--- src/rtl/control_unit.sv ---
// ---------------------------------------------------------------------------
// control_unit -- multi-cycle sequencer for the K&S processor.
//
// Drives every data_path control input plus the RAM write strobe. It consumes
// the decoded instruction held in the IR and the four registered ALU flags.
// Instruction cycle: FETCH -> DECODE -> execute state(s) -> FETCH.
//
// Also contains package k_and_s_pkg, which defines the decoded-instruction
// type shared with data_path.
//
// Parameters:
//   BOV_SIGNED          1: BOV/BNOV test signed_overflow
//                       0: BOV/BNOV test unsigned_overflow
//
// Optional feature (compile-time macro CU_MEM_WAIT_EN):
//   When CU_MEM_WAIT_EN is defined, the module gains the input mem_ready.
//   FETCH, LOAD_2 and STORE_2 then hold while mem_ready=0. Their strobes
//   (ir_enable, write_reg_enable, ram_write_enable, pc_enable) fire only in
//   the cycle with mem_ready=1.
//   When CU_MEM_WAIT_EN is undefined, memory is treated as always ready.
//
// Ports:
//   clk                  in   clock, all state changes on posedge
//   rst_n                in   asynchronous active-low reset
//   mem_ready            in   memory ready (only with CU_MEM_WAIT_EN)
//   decoded_instruction  in   current IR decode
//   zero_op              in   registered zero flag
//   neg_op               in   registered negative flag
//   unsigned_overflow    in   registered unsigned overflow flag
//   signed_overflow      in   registered signed overflow flag
//   branch               out  PC loads mem_addr instead of PC+1
//   pc_enable            out  PC update strobe
//   ir_enable            out  IR load strobe
//   addr_sel             out  0: ram_addr=PC, 1: ram_addr=mem_addr
//   c_sel                out  0: bus_c=data_in, 1: bus_c=alu_out
//   operation            out  00 OR, 01 ADD, 10 SUB, 11 AND
//   write_reg_enable     out  register-file write strobe
//   flags_reg_enable     out  flag register load strobe
//   ram_write_enable     out  RAM write strobe
//   halt                 out  processor stopped
// ---------------------------------------------------------------------------

package k_and_s_pkg;

    // Five bits leave room for encodings the decoder does not recognise.
    // Those encodings execute as NOP.
    typedef enum logic [4:0] {
        I_NOP    = 5'd0,
        I_LOAD   = 5'd1,
        I_STORE  = 5'd2,
        I_MOVE   = 5'd3,
        I_ADD    = 5'd4,
        I_SUB    = 5'd5,
        I_AND    = 5'd6,
        I_OR     = 5'd7,
        I_BRANCH = 5'd8,
        I_BZERO  = 5'd9,
        I_BNZERO = 5'd10,
        I_BNEG   = 5'd11,
        I_BNNEG  = 5'd12,
        I_BOV    = 5'd13,
        I_BNOV   = 5'd14,
        I_HALT   = 5'd15
    } decoded_instruction_type;

endpackage

module control_unit
    import k_and_s_pkg::*;
#(
    parameter bit BOV_SIGNED = 1'b1
) (
    input  logic                    clk,
    input  logic                    rst_n,
`ifdef CU_MEM_WAIT_EN
    input  logic                    mem_ready,
`endif
    input  decoded_instruction_type decoded_instruction,
    input  logic                    zero_op,
    input  logic                    neg_op,
    input  logic                    unsigned_overflow,
    input  logic                    signed_overflow,
    output logic                    branch,
    output logic                    pc_enable,
    output logic                    ir_enable,
    output logic                    addr_sel,
    output logic                    c_sel,
    output logic [1:0]              operation,
    output logic                    write_reg_enable,
    output logic                    flags_reg_enable,
    output logic                    ram_write_enable,
    output logic                    halt
);

    typedef enum logic [3:0] {
        S_FETCH   = 4'd0,
        S_DECODE  = 4'd1,
        S_LOAD_1  = 4'd2,
        S_LOAD_2  = 4'd3,
        S_STORE_1 = 4'd4,
        S_STORE_2 = 4'd5,
        S_MOVE    = 4'd6,
        S_ALU     = 4'd7,
        S_BRANCH  = 4'd8,
        S_NOP     = 4'd9,
        S_HALT    = 4'd10
    } state_t;

    localparam logic [1:0] OP_OR  = 2'b00;
    localparam logic [1:0] OP_ADD = 2'b01;
    localparam logic [1:0] OP_SUB = 2'b10;
    localparam logic [1:0] OP_AND = 2'b11;

    state_t state;
    state_t next_state;

    // Memory handshake. The memory-touching states advance and strobe only
    // when mem_ok is high. Without the wait feature, mem_ok is tied high.
    logic mem_ok;
`ifdef CU_MEM_WAIT_EN
    assign mem_ok = mem_ready;
`else
    assign mem_ok = 1'b1;
`endif

    // Overflow flag used by BOV/BNOV, selected at elaboration time.
    logic ovf;
    assign ovf = BOV_SIGNED ? signed_overflow : unsigned_overflow;

    // Branch condition. The flags are the registered values, so an ALU
    // instruction immediately before the branch is already reflected here.
    logic branch_taken;
    always_comb begin
        branch_taken = 1'b0;
        case (decoded_instruction)
            I_BRANCH: branch_taken = 1'b1;
            I_BZERO:  branch_taken = zero_op;
            I_BNZERO: branch_taken = ~zero_op;
            I_BNEG:   branch_taken = neg_op;
            I_BNNEG:  branch_taken = ~neg_op;
            I_BOV:    branch_taken = ovf;
            I_BNOV:   branch_taken = ~ovf;
            default:  branch_taken = 1'b0;
        endcase
    end

    // ALU opcode for the ALU state. MOVE does not use this; it forces OR (a|a).
    logic [1:0] alu_op;
    always_comb begin
        alu_op = OP_OR;
        case (decoded_instruction)
            I_ADD:   alu_op = OP_ADD;
            I_SUB:   alu_op = OP_SUB;
            I_AND:   alu_op = OP_AND;
            default: alu_op = OP_OR;
        endcase
    end

    // State register.
    always_ff @(posedge clk or negedge rst_n) begin
        if (!rst_n) begin
            state <= S_FETCH;
        end else begin
            state <= next_state;
        end
    end

    // Next-state and output decode.
    always_comb begin
        next_state       = state;
        branch           = 1'b0;
        pc_enable        = 1'b0;
        ir_enable        = 1'b0;
        addr_sel         = 1'b0;
        c_sel            = 1'b0;
        operation        = OP_OR;
        write_reg_enable = 1'b0;
        flags_reg_enable = 1'b0;
        ram_write_enable = 1'b0;
        halt             = 1'b0;

        case (state)
            S_FETCH: begin
                addr_sel  = 1'b0;
                ir_enable = mem_ok;
                if (mem_ok) begin
                    next_state = S_DECODE;
                end
            end

            S_DECODE: begin
                case (decoded_instruction)
                    I_LOAD:   next_state = S_LOAD_1;
                    I_STORE:  next_state = S_STORE_1;
                    I_MOVE:   next_state = S_MOVE;
                    I_ADD,
                    I_SUB,
                    I_AND,
                    I_OR:     next_state = S_ALU;
                    I_BRANCH,
                    I_BZERO,
                    I_BNZERO,
                    I_BNEG,
                    I_BNNEG,
                    I_BOV,
                    I_BNOV:   next_state = S_BRANCH;
                    I_HALT:   next_state = S_HALT;
                    default:  next_state = S_NOP;
                endcase
            end

            // The first cycle puts mem_addr on the RAM address. The read data
            // is captured in the second cycle.
            S_LOAD_1: begin
                addr_sel   = 1'b1;
                next_state = S_LOAD_2;
            end

            S_LOAD_2: begin
                addr_sel         = 1'b1;
                c_sel            = 1'b0;
                write_reg_enable = mem_ok;
                pc_enable        = mem_ok;
                if (mem_ok) begin
                    next_state = S_FETCH;
                end
            end

            // Address setup precedes the write strobe by one cycle.
            S_STORE_1: begin
                addr_sel   = 1'b1;
                next_state = S_STORE_2;
            end

            S_STORE_2: begin
                addr_sel         = 1'b1;
                ram_write_enable = mem_ok;
                pc_enable        = mem_ok;
                if (mem_ok) begin
                    next_state = S_FETCH;
                end
            end

            // A register copy goes through the ALU as a|a. Flags are left
            // untouched.
            S_MOVE: begin
                operation        = OP_OR;
                c_sel            = 1'b1;
                write_reg_enable = 1'b1;
                pc_enable        = 1'b1;
                next_state       = S_FETCH;
            end

            S_ALU: begin
                operation        = alu_op;
                c_sel            = 1'b1;
                write_reg_enable = 1'b1;
                flags_reg_enable = 1'b1;
                pc_enable        = 1'b1;
                next_state       = S_FETCH;
            end

            S_BRANCH: begin
                pc_enable  = 1'b1;
                branch     = branch_taken;
                next_state = S_FETCH;
            end

            S_NOP: begin
                pc_enable  = 1'b1;
                next_state = S_FETCH;
            end

            // Terminal state: only rst_n leaves it.
            S_HALT: begin
                halt       = 1'b1;
                next_state = S_HALT;
            end

            default: begin
                next_state = S_FETCH;
            end
        endcase

        // While reset is held, the state already reads FETCH. FETCH would
        // otherwise raise ir_enable, so every output is forced low here.
        if (!rst_n) begin
            branch           = 1'b0;
            pc_enable        = 1'b0;
            ir_enable        = 1'b0;
            addr_sel         = 1'b0;
            c_sel            = 1'b0;
            operation        = OP_OR;
            write_reg_enable = 1'b0;
            flags_reg_enable = 1'b0;
            ram_write_enable = 1'b0;
            halt             = 1'b0;
        end
    end

endmodule

--- config.mk ---
export PLATFORM = asap7
export DESIGN_NAME = control_unit
export DESIGN_NICKNAME = d
export VERILOG_FILES = /design/src/rtl/control_unit.sv
export SDC_FILE = /design/constraint.sdc
export NUM_CORES = 1
export LEC_CHECK = 0
export BUFFER_PORTS_ARGS = -buffer_cell BUFx2_ASAP7_75t_R
export CORE_AREA = 1 1 5.1 5.3
export CORNER = WC
export DETAILED_ROUTE_END_ITERATION = 12
export DIE_AREA = 0 0 6.1 6.3
export PLACE_DENSITY = 0.75
export SYNTH_ARGS = -nofsm -noshare
export SYNTH_HDL_FRONTEND = slang
export SYNTH_SLANG_ARGS = --single-unit
--- constraint.sdc ---
# times in ps, capacitances in fF
create_clock -name clk -period 470 [get_ports clk]
set_clock_uncertainty 15 [all_clocks]
set_input_delay 0 -clock clk [delete_from_list [all_inputs] [get_ports clk]]
set_output_delay 0 -clock clk [all_outputs]
set_load 1 [all_outputs]
==> impl_metrics.csv, run 1 <==
group,metric,value,unit
status,status,"complete, no violations",
yosys,yosysTopAreaCell,"DFFASRHQNx1",
clock_tree,cts_buffer_depth,2,
sta,slew_headroom,57.1,%
setup_path,critPathMaxFanout,9,
hold_path,whs_path_depth,4,
clock_tree,cts_root_buf,"BUFx2",
floorplanning,die_x,6.10,um
sta,tns,0,ps
setup_path,slowest_delay,140,ps
setup_path,path_cells,"NAND2x1, NOR2x1, AND5x1, OA211x2, BUFx2",
routing,wl_per_cell,1.18,um
sta,setup-violations-final,0,
routing,drtAntennaViolNets,0,
cells_and_area,regMostFlops,"state",
global_route,grt_pass1_wl,248,um
setup_path,reg2reg_depth,3,
sta,holdWs,8.21,ps
setup_path,worstPathRequired,455,ps
pwr,ir_drop,2.11,mV
clock_tree,cts_htree_levels,1,
clock_tree,numCtsBuffers,3,
placement,io_buffers,20,
sta,period_share,90.0,%
global_route,grt_use_total,4.89,%
yosys,synthTopCellsByArea,"DFFASRHQNx1, AO21x1, AND4x2",
clock_tree,postCtsResizedCells,0,
placement,place_congestion,0.490,
setup_path,r2r-end,"state[1]$_DFF_PN0_",
pwr,p_leak,107,nW
yosys,netlist-cell-type-count,28,
cells_and_area,area_growth,24.6,%
clock_tree,cts.clk_slew.worst_paths,14,ps
routing,first_iter_violations,22,
placement,post-dp-hpwl,112,um
sta,tightest_slew,137,ps
yosys,avgSynthCellArea,0.116,um2
cells_and_area,diodes,0,
sta,layout_min_cycle_time,423,ps
routing,wirelength,137,um
routing,drc,0,
yosys,yosysWarnings,1,
yosys,async_flop_share,100,%
floorplanning,rows,15,
yosys,synth.most_common_cell,"INVx1",
yosys,netlist_area,7.52,um2
yosys,ys_ff_latch,4,
setup_path,r2r_slack,123,ps
clock_tree,cts_tree,"built",
hold_path,min-delay-start,"decoded_instruction[3]",
floorplanning,start_util,45.9,%
yosys,yosysTopAreaCellShare,20.2,%
pwr,power_density,5990,nW/um2
routing,drtPass1Iterations,3,
global_route,grt_pass1_vias,629,
sta,timing.fmax,2.36,GHz
setup_path,startpoint_type,"flip-flop",
flow_run,maxCapViolations,0,
cells_and_area,layout-drive-gt1-share,50.0,%
yosys,ys_top_cells_by_count,"INVx1, AO21x1",
floorplanning,core-area,16.4,um2
clock_tree,clk-insertion-delay-late,49,ps
setup_path,crit_path_end_kind,"primary output",
routing,vias,606,
hold_path,holdPathEnd,"state[1]$_DFF_PN0_",
clock_tree,numClockSinks,4,
yosys,synth-main-ff-cell,"DFFASRHQNx1",
cells_and_area,nets,99,
setup_path,cp_slowest_cell,"DFFASRHQNx1",
clock_tree,postCtsSetupRepairBufs,0,
sta,rsz0062_at_grt,"no",
setup_path,crit_type,"reg -> out",
cells_and_area,largest_reg_flops,4,
setup_path,worstReg2RegStart,"state[3]$_DFF_PN0_",
routing,viasPerCell,5.22,
cells_and_area,final_util,57.2,%
sta,drv_slew,0,
yosys,synth_cells,65,
sta,hold_viol_final,0,
global_route,grt_max_degree,12,
floorplanning,die-area,38.4,um2
setup_path,critPathArrivalTime,408,ps
global_route,overflow,0,
floorplanning,io_pins,22,
yosys,synth_seq_area_share,20.2,%
floorplanning,die_h,6.30,um
cells_and_area,reg.largest.list,"state x4",
hold_path,hold_class,"in -> reg",
clock_tree,ctsHoldBuffers,4,
## routing by layer
layer	global-route usage (%)	wire length (um)	vias to the layer above
M2	10.4	46	303
M5	1.96	8	0
M7	0	0	-
M3	8.54	65	32
M6	0	0	0
M1	-	-	261
M4	3.44	16	10
## worst max-delay path, delay by kind of cell (launching register included)
| kind | cells | cell delay [ps] |
|---|---|---|
| compound gates | 1 | 54 |
| buf+inv | 1 | 32 |
| flops | 1 | 140 |
| simple gates | 3 | 132 |
## power by group
group          switching, mW  total, mW  leakage (nW)  internal [mW]
logic                 0.0114     0.0276          95.3         0.0161
registers            0.00898     0.0207          8.53         0.0118
clock network        0.00289    0.00788          2.83        0.00499
total                 0.0233     0.0562           107         0.0328
## cells in the final DEF (no fill, tap or decap)
cell type,count
AO22x1,1
OR3x1,1
AO32x1,2
NAND2x1,4
INVx1,8
AO21x1,6
BUFx2,27
AND2x2,2
AND4x1,1
OR2x2,1
OA211x2,2
XOR2x2,2
MAJx2,1
AND5x1,3
AND3x1,4
NOR2x2,1
AO221x1,1
INVx2,1
TIEHIx1,4
NOR2x1,4
AND4x2,4
OA21x2,1
AND2x4,1
DFFASRHQNx1,4
## worst max path at each step
stage	from	to	slack [ps]	depth (start not counted)
after floorplan	state[0]$_DFF_PN0_	state[1]$_DFF_PN0_	120	5
after global placement	state[2]$_DFF_PN0_	branch	102	5
after detailed placement	state[2]$_DFF_PN0_	branch	102	5
after CTS	state[2]$_DFF_PN0_	branch	46	5
after global routing	state[2]$_DFF_PN0_	branch	34	5
final	state[2]$_DFF_PN0_	branch	47	5
## per-stage QoR
stage	instances	instance area, um2	setup slack (ps)	power, mW
CTS	116	9.37	45.9	0.0566
global route	116	9.37	34.3	0.0591
global placement	109	8.86	102	0.0479
finish	116	9.37	47.1	0.0562
floorplan	68	7.65	120	0.0503
detailed placement	109	8.86	102	0.0482
## cell families (layout without fill, tap and decap cells)
logic type	Yosys count	in the layout	share of synthesized area [%]
fa+ha+maj	1	1	1.74
simple gates	26	26	34.7
compound gates	13	13	18.2
xor+xnor	2	2	4.26
other cells	1	4	0.581
buf+inv	18	36	20.3
flops	4	4	20.2
## cell type report
| class | instances | area [um2] |
|---|---|---|
| tie cells | 4 | 0.175 |
| repair buffers | 24 | 1.75 |
| clock buffers | 3 | 0.219 |
| flip-flops and latches | 4 | 1.52 |
| well taps | 30 | 0.875 |
| multi-input cells | 42 | 4.43 |
| fillers | 114 | 7.03 |
| inverters | 9 | 0.408 |
Note: power is estimated with default switching activity, not from simulation.
==> run 2: changes to the inputs <==
CAP_MARGIN = 25   (was not set)
HOLD_SLACK_MARGIN = 10.0   (was not set)
RECOVER_POWER = 50   (was not set)
==> run 2 against run 1 <==
  * Cell count increased by 0.86%
  * Sequential cell count stayed put
  * Via count increased by 5.0%
  * Final area increased by 0.62%
  * Combinational power is essentially flat
  * Critical path type unchanged
  * Critical endpoint unchanged
  * Largest power group unchanged
==> impl_metrics.csv, run 2 (same netlist as run 1, synthesis figures left out) <==
group,metric,value,unit
status,status,"complete, no violations",
sta,setup_slack,45.7,ps
cells_and_area,fillers,117,
setup_path,path_cells,"NAND2x1, NOR2x1, AND5x1, OA211x2, BUFx2",
setup_path,cp_slowest_cell,"DFFASRHQNx1",
cells_and_area,layout_common_cells,"BUFx2, INVx1, AO21x1",
sta,rsz0062_at_grt,"no",
cells_and_area,largest_reg_flops,4,
setup_path,crit_type,"reg -> out",
floorplanning,die-area,38.4,um2
clock_tree,numCtsBuffers,3,
cells_and_area,multi_input_comb_area,4.42,um2
global_route,grt_pass1_wl,262,um
sta,slew_headroom,56.6,%
global_route,grt_use_total,5.22,%
cells_and_area,regMostFlops,"state",
sta,tightest_slew,139,ps
pwr,p_leak,107,nW
cells_and_area,nets,100,
floorplanning,io_pins,22,
global_route,grt_max_degree,12,
sta,drv_slew,0,
sta,period_share,90.3,%
setup_path,r2r_slack,121,ps
routing,vias,636,
routing,drtPass1Iterations,2,
pwr,power_density,5940,nW/um2
clock_tree,cts_buffer_depth,2,
sta,timing.fmax,2.36,GHz
clock_tree,clk-insertion-delay-late,49,ps
floorplanning,start_util,45.9,%
routing,viasPerCell,5.44,
setup_path,crit_family,"flip-flops",
setup_path,worstPathRequired,455,ps
hold_path,hold_class,"in -> reg",
pwr,ir_drop,2.11,mV
setup_path,critPathArrivalTime,409,ps
clock_tree,cts_root_buf,"BUFx2",
clock_tree,cts_htree_levels,1,
routing,drc,0,
cells_and_area,diodes,0,
setup_path,crit_path_end_kind,"primary output",
routing,wl_per_cell,1.22,um
placement,pre_cts_ws,102,ps
placement,post-dp-hpwl,112,um
cells_and_area,reg.largest.list,"state x4",
cells_and_area,layout_commonest_cell,"BUFx2",
floorplanning,die_h,6.30,um
cells_and_area,layout-drive-gt1-share,49.4,%
sta,layout_min_cycle_time,424,ps
global_route,grt_pass1_vias,641,
setup_path,slowest_delay,141,ps
floorplanning,core-area,16.4,um2
setup_path,critPathMaxFanout,9,
sta,tns,0,ps
clock_tree,numClockSinks,4,
floorplanning,rows,15,
global_route,overflow,0,
cells_and_area,regArea,1.52,um2
clock_tree,cts.clk_slew.worst_paths,14,ps
sta,holdWs,16.0,ps
placement,place_congestion,0.490,
sta,setup-violations-final,0,
setup_path,critPathBufInv,1,
clock_tree,postCtsResizedCells,0,
cells_and_area,area_growth,25.4,%
routing,first_iter_violations,33,
placement,io_buffers,20,
routing,drtAntennaViolNets,0,
setup_path,startpoint_type,"flip-flop",
flow_run,maxCapViolations,0,
clock_tree,cts_tree,"built",
routing,wirelength,143,um
floorplanning,die_x,6.10,um
sta,hold_viol_final,0,
run 2: worst paths after layout:
kind | startpoint | endpoint | depth (start not counted)
setup / recovery | state[2]$_DFF_PN0_ | branch | 5
hold / removal | decoded_instruction[1] | state[2]$_DFF_PN0_ | 3
setup reg to reg | state[0]$_DFF_PN0_ | state[1]$_DFF_PN0_ | 4
hold reg to reg | state[0]$_DFF_PN0_ | state[0]$_DFF_PN0_ | 1
max in group asynchronous | rst_n | state[1]$_DFF_PN0_ | 4
min in group asynchronous | rst_n | state[3]$_DFF_PN0_ | 4
run 2: power breakdown:
part / leakage (nW) / switching, mW / internal [mW] / total (mW)
registers: 8.53 / 0.00897 / 0.0118 / 0.0207
clock network: 2.83 / 0.00289 / 0.00499 / 0.00788
logic: 95.7 / 0.0116 / 0.0158 / 0.0274
run 2: final cells by class:
class	count	share of cell area [%]
repair buffers	25	19.3
inverters	9	4.33
clock buffers	3	2.32
well taps	30	9.27
tie cells	4	1.85
multi-input cells	42	46.8
flip-flops and latches	4	16.1
run 2: worst reg2reg max path, stage delays in order, from the launching register on:
cell,delay (ps)
DFFASRHQNx1,125
INVx2,32
AND4x1,62
OA211x2,46
AO32x1,37
run 2: through the flow:
stage               utilization (%)  power [mW]  cell area, um2  instances
detailed placement             54.0      0.0482            8.86        109
finish                         57.5      0.0560            9.43        117
global placement               54.0      0.0479            8.86        109
CTS                            57.6      0.0567            9.45        117
floorplan                         -      0.0503            7.65         68
global route                   57.5      0.0588            9.43        117
run 2: layer usage:
layer  track usage [%]  wire length (um)  vias to the layer above
M2                10.4                43                      317
M5                1.85                 8                        0
M6                   0                 0                        0
M4                3.44                19                       12
M1                   -                 -                      263
M7                   0                 0                        -
M3                10.0                71                       44
run 2: timing repair:
| action | CTS | global route |
|---|---|---|
| setup buffers | 0 | 0 |
| setup endpoints to repair | 0 | 0 |
| hold buffers | 5 | 0 |
| endpoints found under the hold margin | 6 | 0 |
==> run 3: changes to the inputs <==
CORE_AREA = 1 1 6.2 6.4   (was 1 1 5.1 5.3)
DIE_AREA = 0 0 7.2 7.4   (was 0 0 6.1 6.3)
PLACE_DENSITY = not set   (was 0.75)
==> run 3 against run 2 <==
  * Critical path depth did not move
  * Clock power fell by 0.5%
  * Core utilization fell by 21 points
  * Non-clock buffer count did not move
  * Cell count rose by 6.8%
  * Via count fell by 2.5%
  * Largest power group unchanged
  * First-iteration DRC count fell by 85%
  * Setup slack got worse by 1.5 ps
  * Sequential cell count did not move
  * Die area rose by 39%
  * Critical path type unchanged
  * Total power fell by 0.59%
  * Combinational power barely moved
==> impl_metrics.csv, run 3 (same netlist as run 1, synthesis figures left out) <==
group,metric,value,unit
hold_path,hold_class,"in -> reg",
floorplanning,die_x,7.20,um
placement,place_congestion,0.466,
sta,slew_headroom,56.6,%
pwr,power_density,5770,nW/um2
sta,drv_slew,0,
setup_path,critPathArrivalTime,411,ps
hold_path,holdPathEnd,"state[1]$_DFF_PN0_",
clock_tree,clk-insertion-delay-late,50,ps
cells_and_area,regMostFlops,"state",
clock_tree,postCtsResizedCells,0,
sta,tightest_slew,139,ps
floorplanning,rows,19,
global_route,grt_pass1_vias,617,
cells_and_area,area_growth,28.3,%
cells_and_area,largest_reg_flops,4,
setup_path,startpoint_type,"flip-flop",
floorplanning,die-area,53.3,um2
clock_tree,cts_tree,"built",
clock_tree,cts.clk_slew.worst_paths,14,ps
clock_tree,cts_htree_levels,1,
cells_and_area,fillers,155,
cells_and_area,layout-drive-gt1-share,48.3,%
sta,layout_min_cycle_time,426,ps
routing,first_iter_violations,5,
pwr,p_sw,0.0232,mW
pwr,p_leak,107,nW
global_route,grt_use_total,3.63,%
global_route,grt_max_degree,12,
flow_run,maxCapViolations,0,
setup_path,r2r_slack,108,ps
routing,drtPass1Iterations,2,
global_route,grt_pass1_wl,241,um
cells_and_area,nets,100,
global_route,overflow,0,
clock_tree,ctsHoldBuffers,5,
setup_path,reg2reg_depth,4,
floorplanning,core-area,26.3,um2
floorplanning,io_pins,22,
hold_path,min-delay-start,"decoded_instruction[2]",
routing,vias,620,
clock_tree,cts_buffer_depth,2,
cells_and_area,layout_commonest_cell,"BUFx2",
placement,post-dp-hpwl,115,um
cells_and_area,reg.largest.list,"state x4",
sta,holdWs,14.3,ps
pwr,p_sw_share,41.7,%
setup_path,critPathMaxFanout,9,
sta,period_share,90.6,%
sta,setup-violations-final,0,
routing,drc,0,
routing,viasPerCell,4.96,
pwr,intPower,0.0324,mW
sta,hold_viol_final,0,
routing,dr_wl_m4,18,um
status,status,"complete, no violations",
routing,wl_m2,53,um
routing,drtAntennaViolNets,0,
routing,wl_per_cell,1.18,um
floorplanning,die_h,7.40,um
floorplanning,start_util,28.6,%
placement,io_buffers,20,
setup_path,worstReg2RegStart,"state[0]$_DFF_PN0_",
cells_and_area,layout_common_cells,"BUFx2, INVx1, AO21x1",
clock_tree,cts_root_buf,"BUFx2",
clock_tree,numCtsBuffers,3,
setup_path,crit_path_end_kind,"primary output",
pwr,ir_drop,2.14,mV
routing,wirelength,148,um
setup_path,worstPathRequired,455,ps
clock_tree,postCtsSetupRepairBufs,0,
routing,wl_m3,68,um
hold_path,whs_path_depth,3,
setup_path,crit_type,"reg -> out",
sta,timing.fmax,2.35,GHz
pwr,share_seq_of_total_power,37.1,%
clock_tree,numClockSinks,4,
sta,tns,0,ps
setup_path,r2r-end,"state[1]$_DFF_PN0_",
pwr,comb_power_share,48.8,%
cells_and_area,diodes,0,
sta,rsz0062_at_grt,"no",
pwr,clkPwrFrac,14.1,%
## run 3: cell count changes in the layout (fill, tap and decap cells not counted)
cell and change:
INVx1 +1, INVx2 -1
## run 3: worst max-delay path, cell delays in order, from the launching register on
cell,delay [ps]
DFFASRHQNx1,141
NAND2x1,53
NOR2x1,31
AND5x1,49
OA211x2,54
BUFx2,32
## run 3: cell type report
cell class / instances / area [um2] / area share (%)
clock buffer: 3 / 0.219 / 2.27
inverter: 9 / 0.394 / 4.08
multi-input combinational: 42 / 4.42 / 45.8
sequential: 4 / 1.52 / 15.7
tap: 38 / 1.11 / 11.5
tie: 4 / 0.175 / 1.81
timing repair buffer: 25 / 1.82 / 18.9
## run 3: layer usage
metal	vias up	global-route usage, %	share of wire, %
M7	-	0	0
M6	0	0	0
M5	0	2.85	5.4
M4	12	1.84	12
M3	39	7.06	46
M2	306	6.30	36
M1	263	-	-
## run 3: metrics by stage
step / std cells / instance area, um2 / power [mW] / worst slack (ps) / utilization, %
after floorplan: 68 / 7.65 / 0.0503 / 120 / -
after global routing: 125 / 9.65 / 0.0589 / 25.8 / 36.7
after CTS: 125 / 9.68 / 0.0567 / 42.0 / 36.8
after detailed placement: 117 / 9.10 / 0.0482 / 97.2 / 34.6
after global placement: 117 / 9.10 / 0.0479 / 101 / 34.6
final: 125 / 9.65 / 0.0557 / 44.2 / 36.7
## run 3: worst max path at each step
stage | from | endpoint | slack (ps) | cells past startpoint
final | state[2]$_DFF_PN0_ | branch | 44 | 5
after detailed placement | state[2]$_DFF_PN0_ | branch | 97 | 5
after global routing | state[2]$_DFF_PN0_ | branch | 26 | 5
after global placement | state[2]$_DFF_PN0_ | branch | 101 | 5
after CTS | state[2]$_DFF_PN0_ | branch | 42 | 5
after floorplan | state[0]$_DFF_PN0_ | state[1]$_DFF_PN0_ | 120 | 5
## run 3: power groups by stage
stage	Sequential, mW	Clock [mW]	Combinational, mW
6_report	0.0207	0.00784	0.0272
5_1_grt	0.0214	0.00872	0.0287
4_1_cts	0.0210	0.00796	0.0277
3_5_place_dp	0.0211	0	0.0271
3_3_place_gp	0.0209	0	0.0270
2_1_floorplan	0.0152	0	0.0351
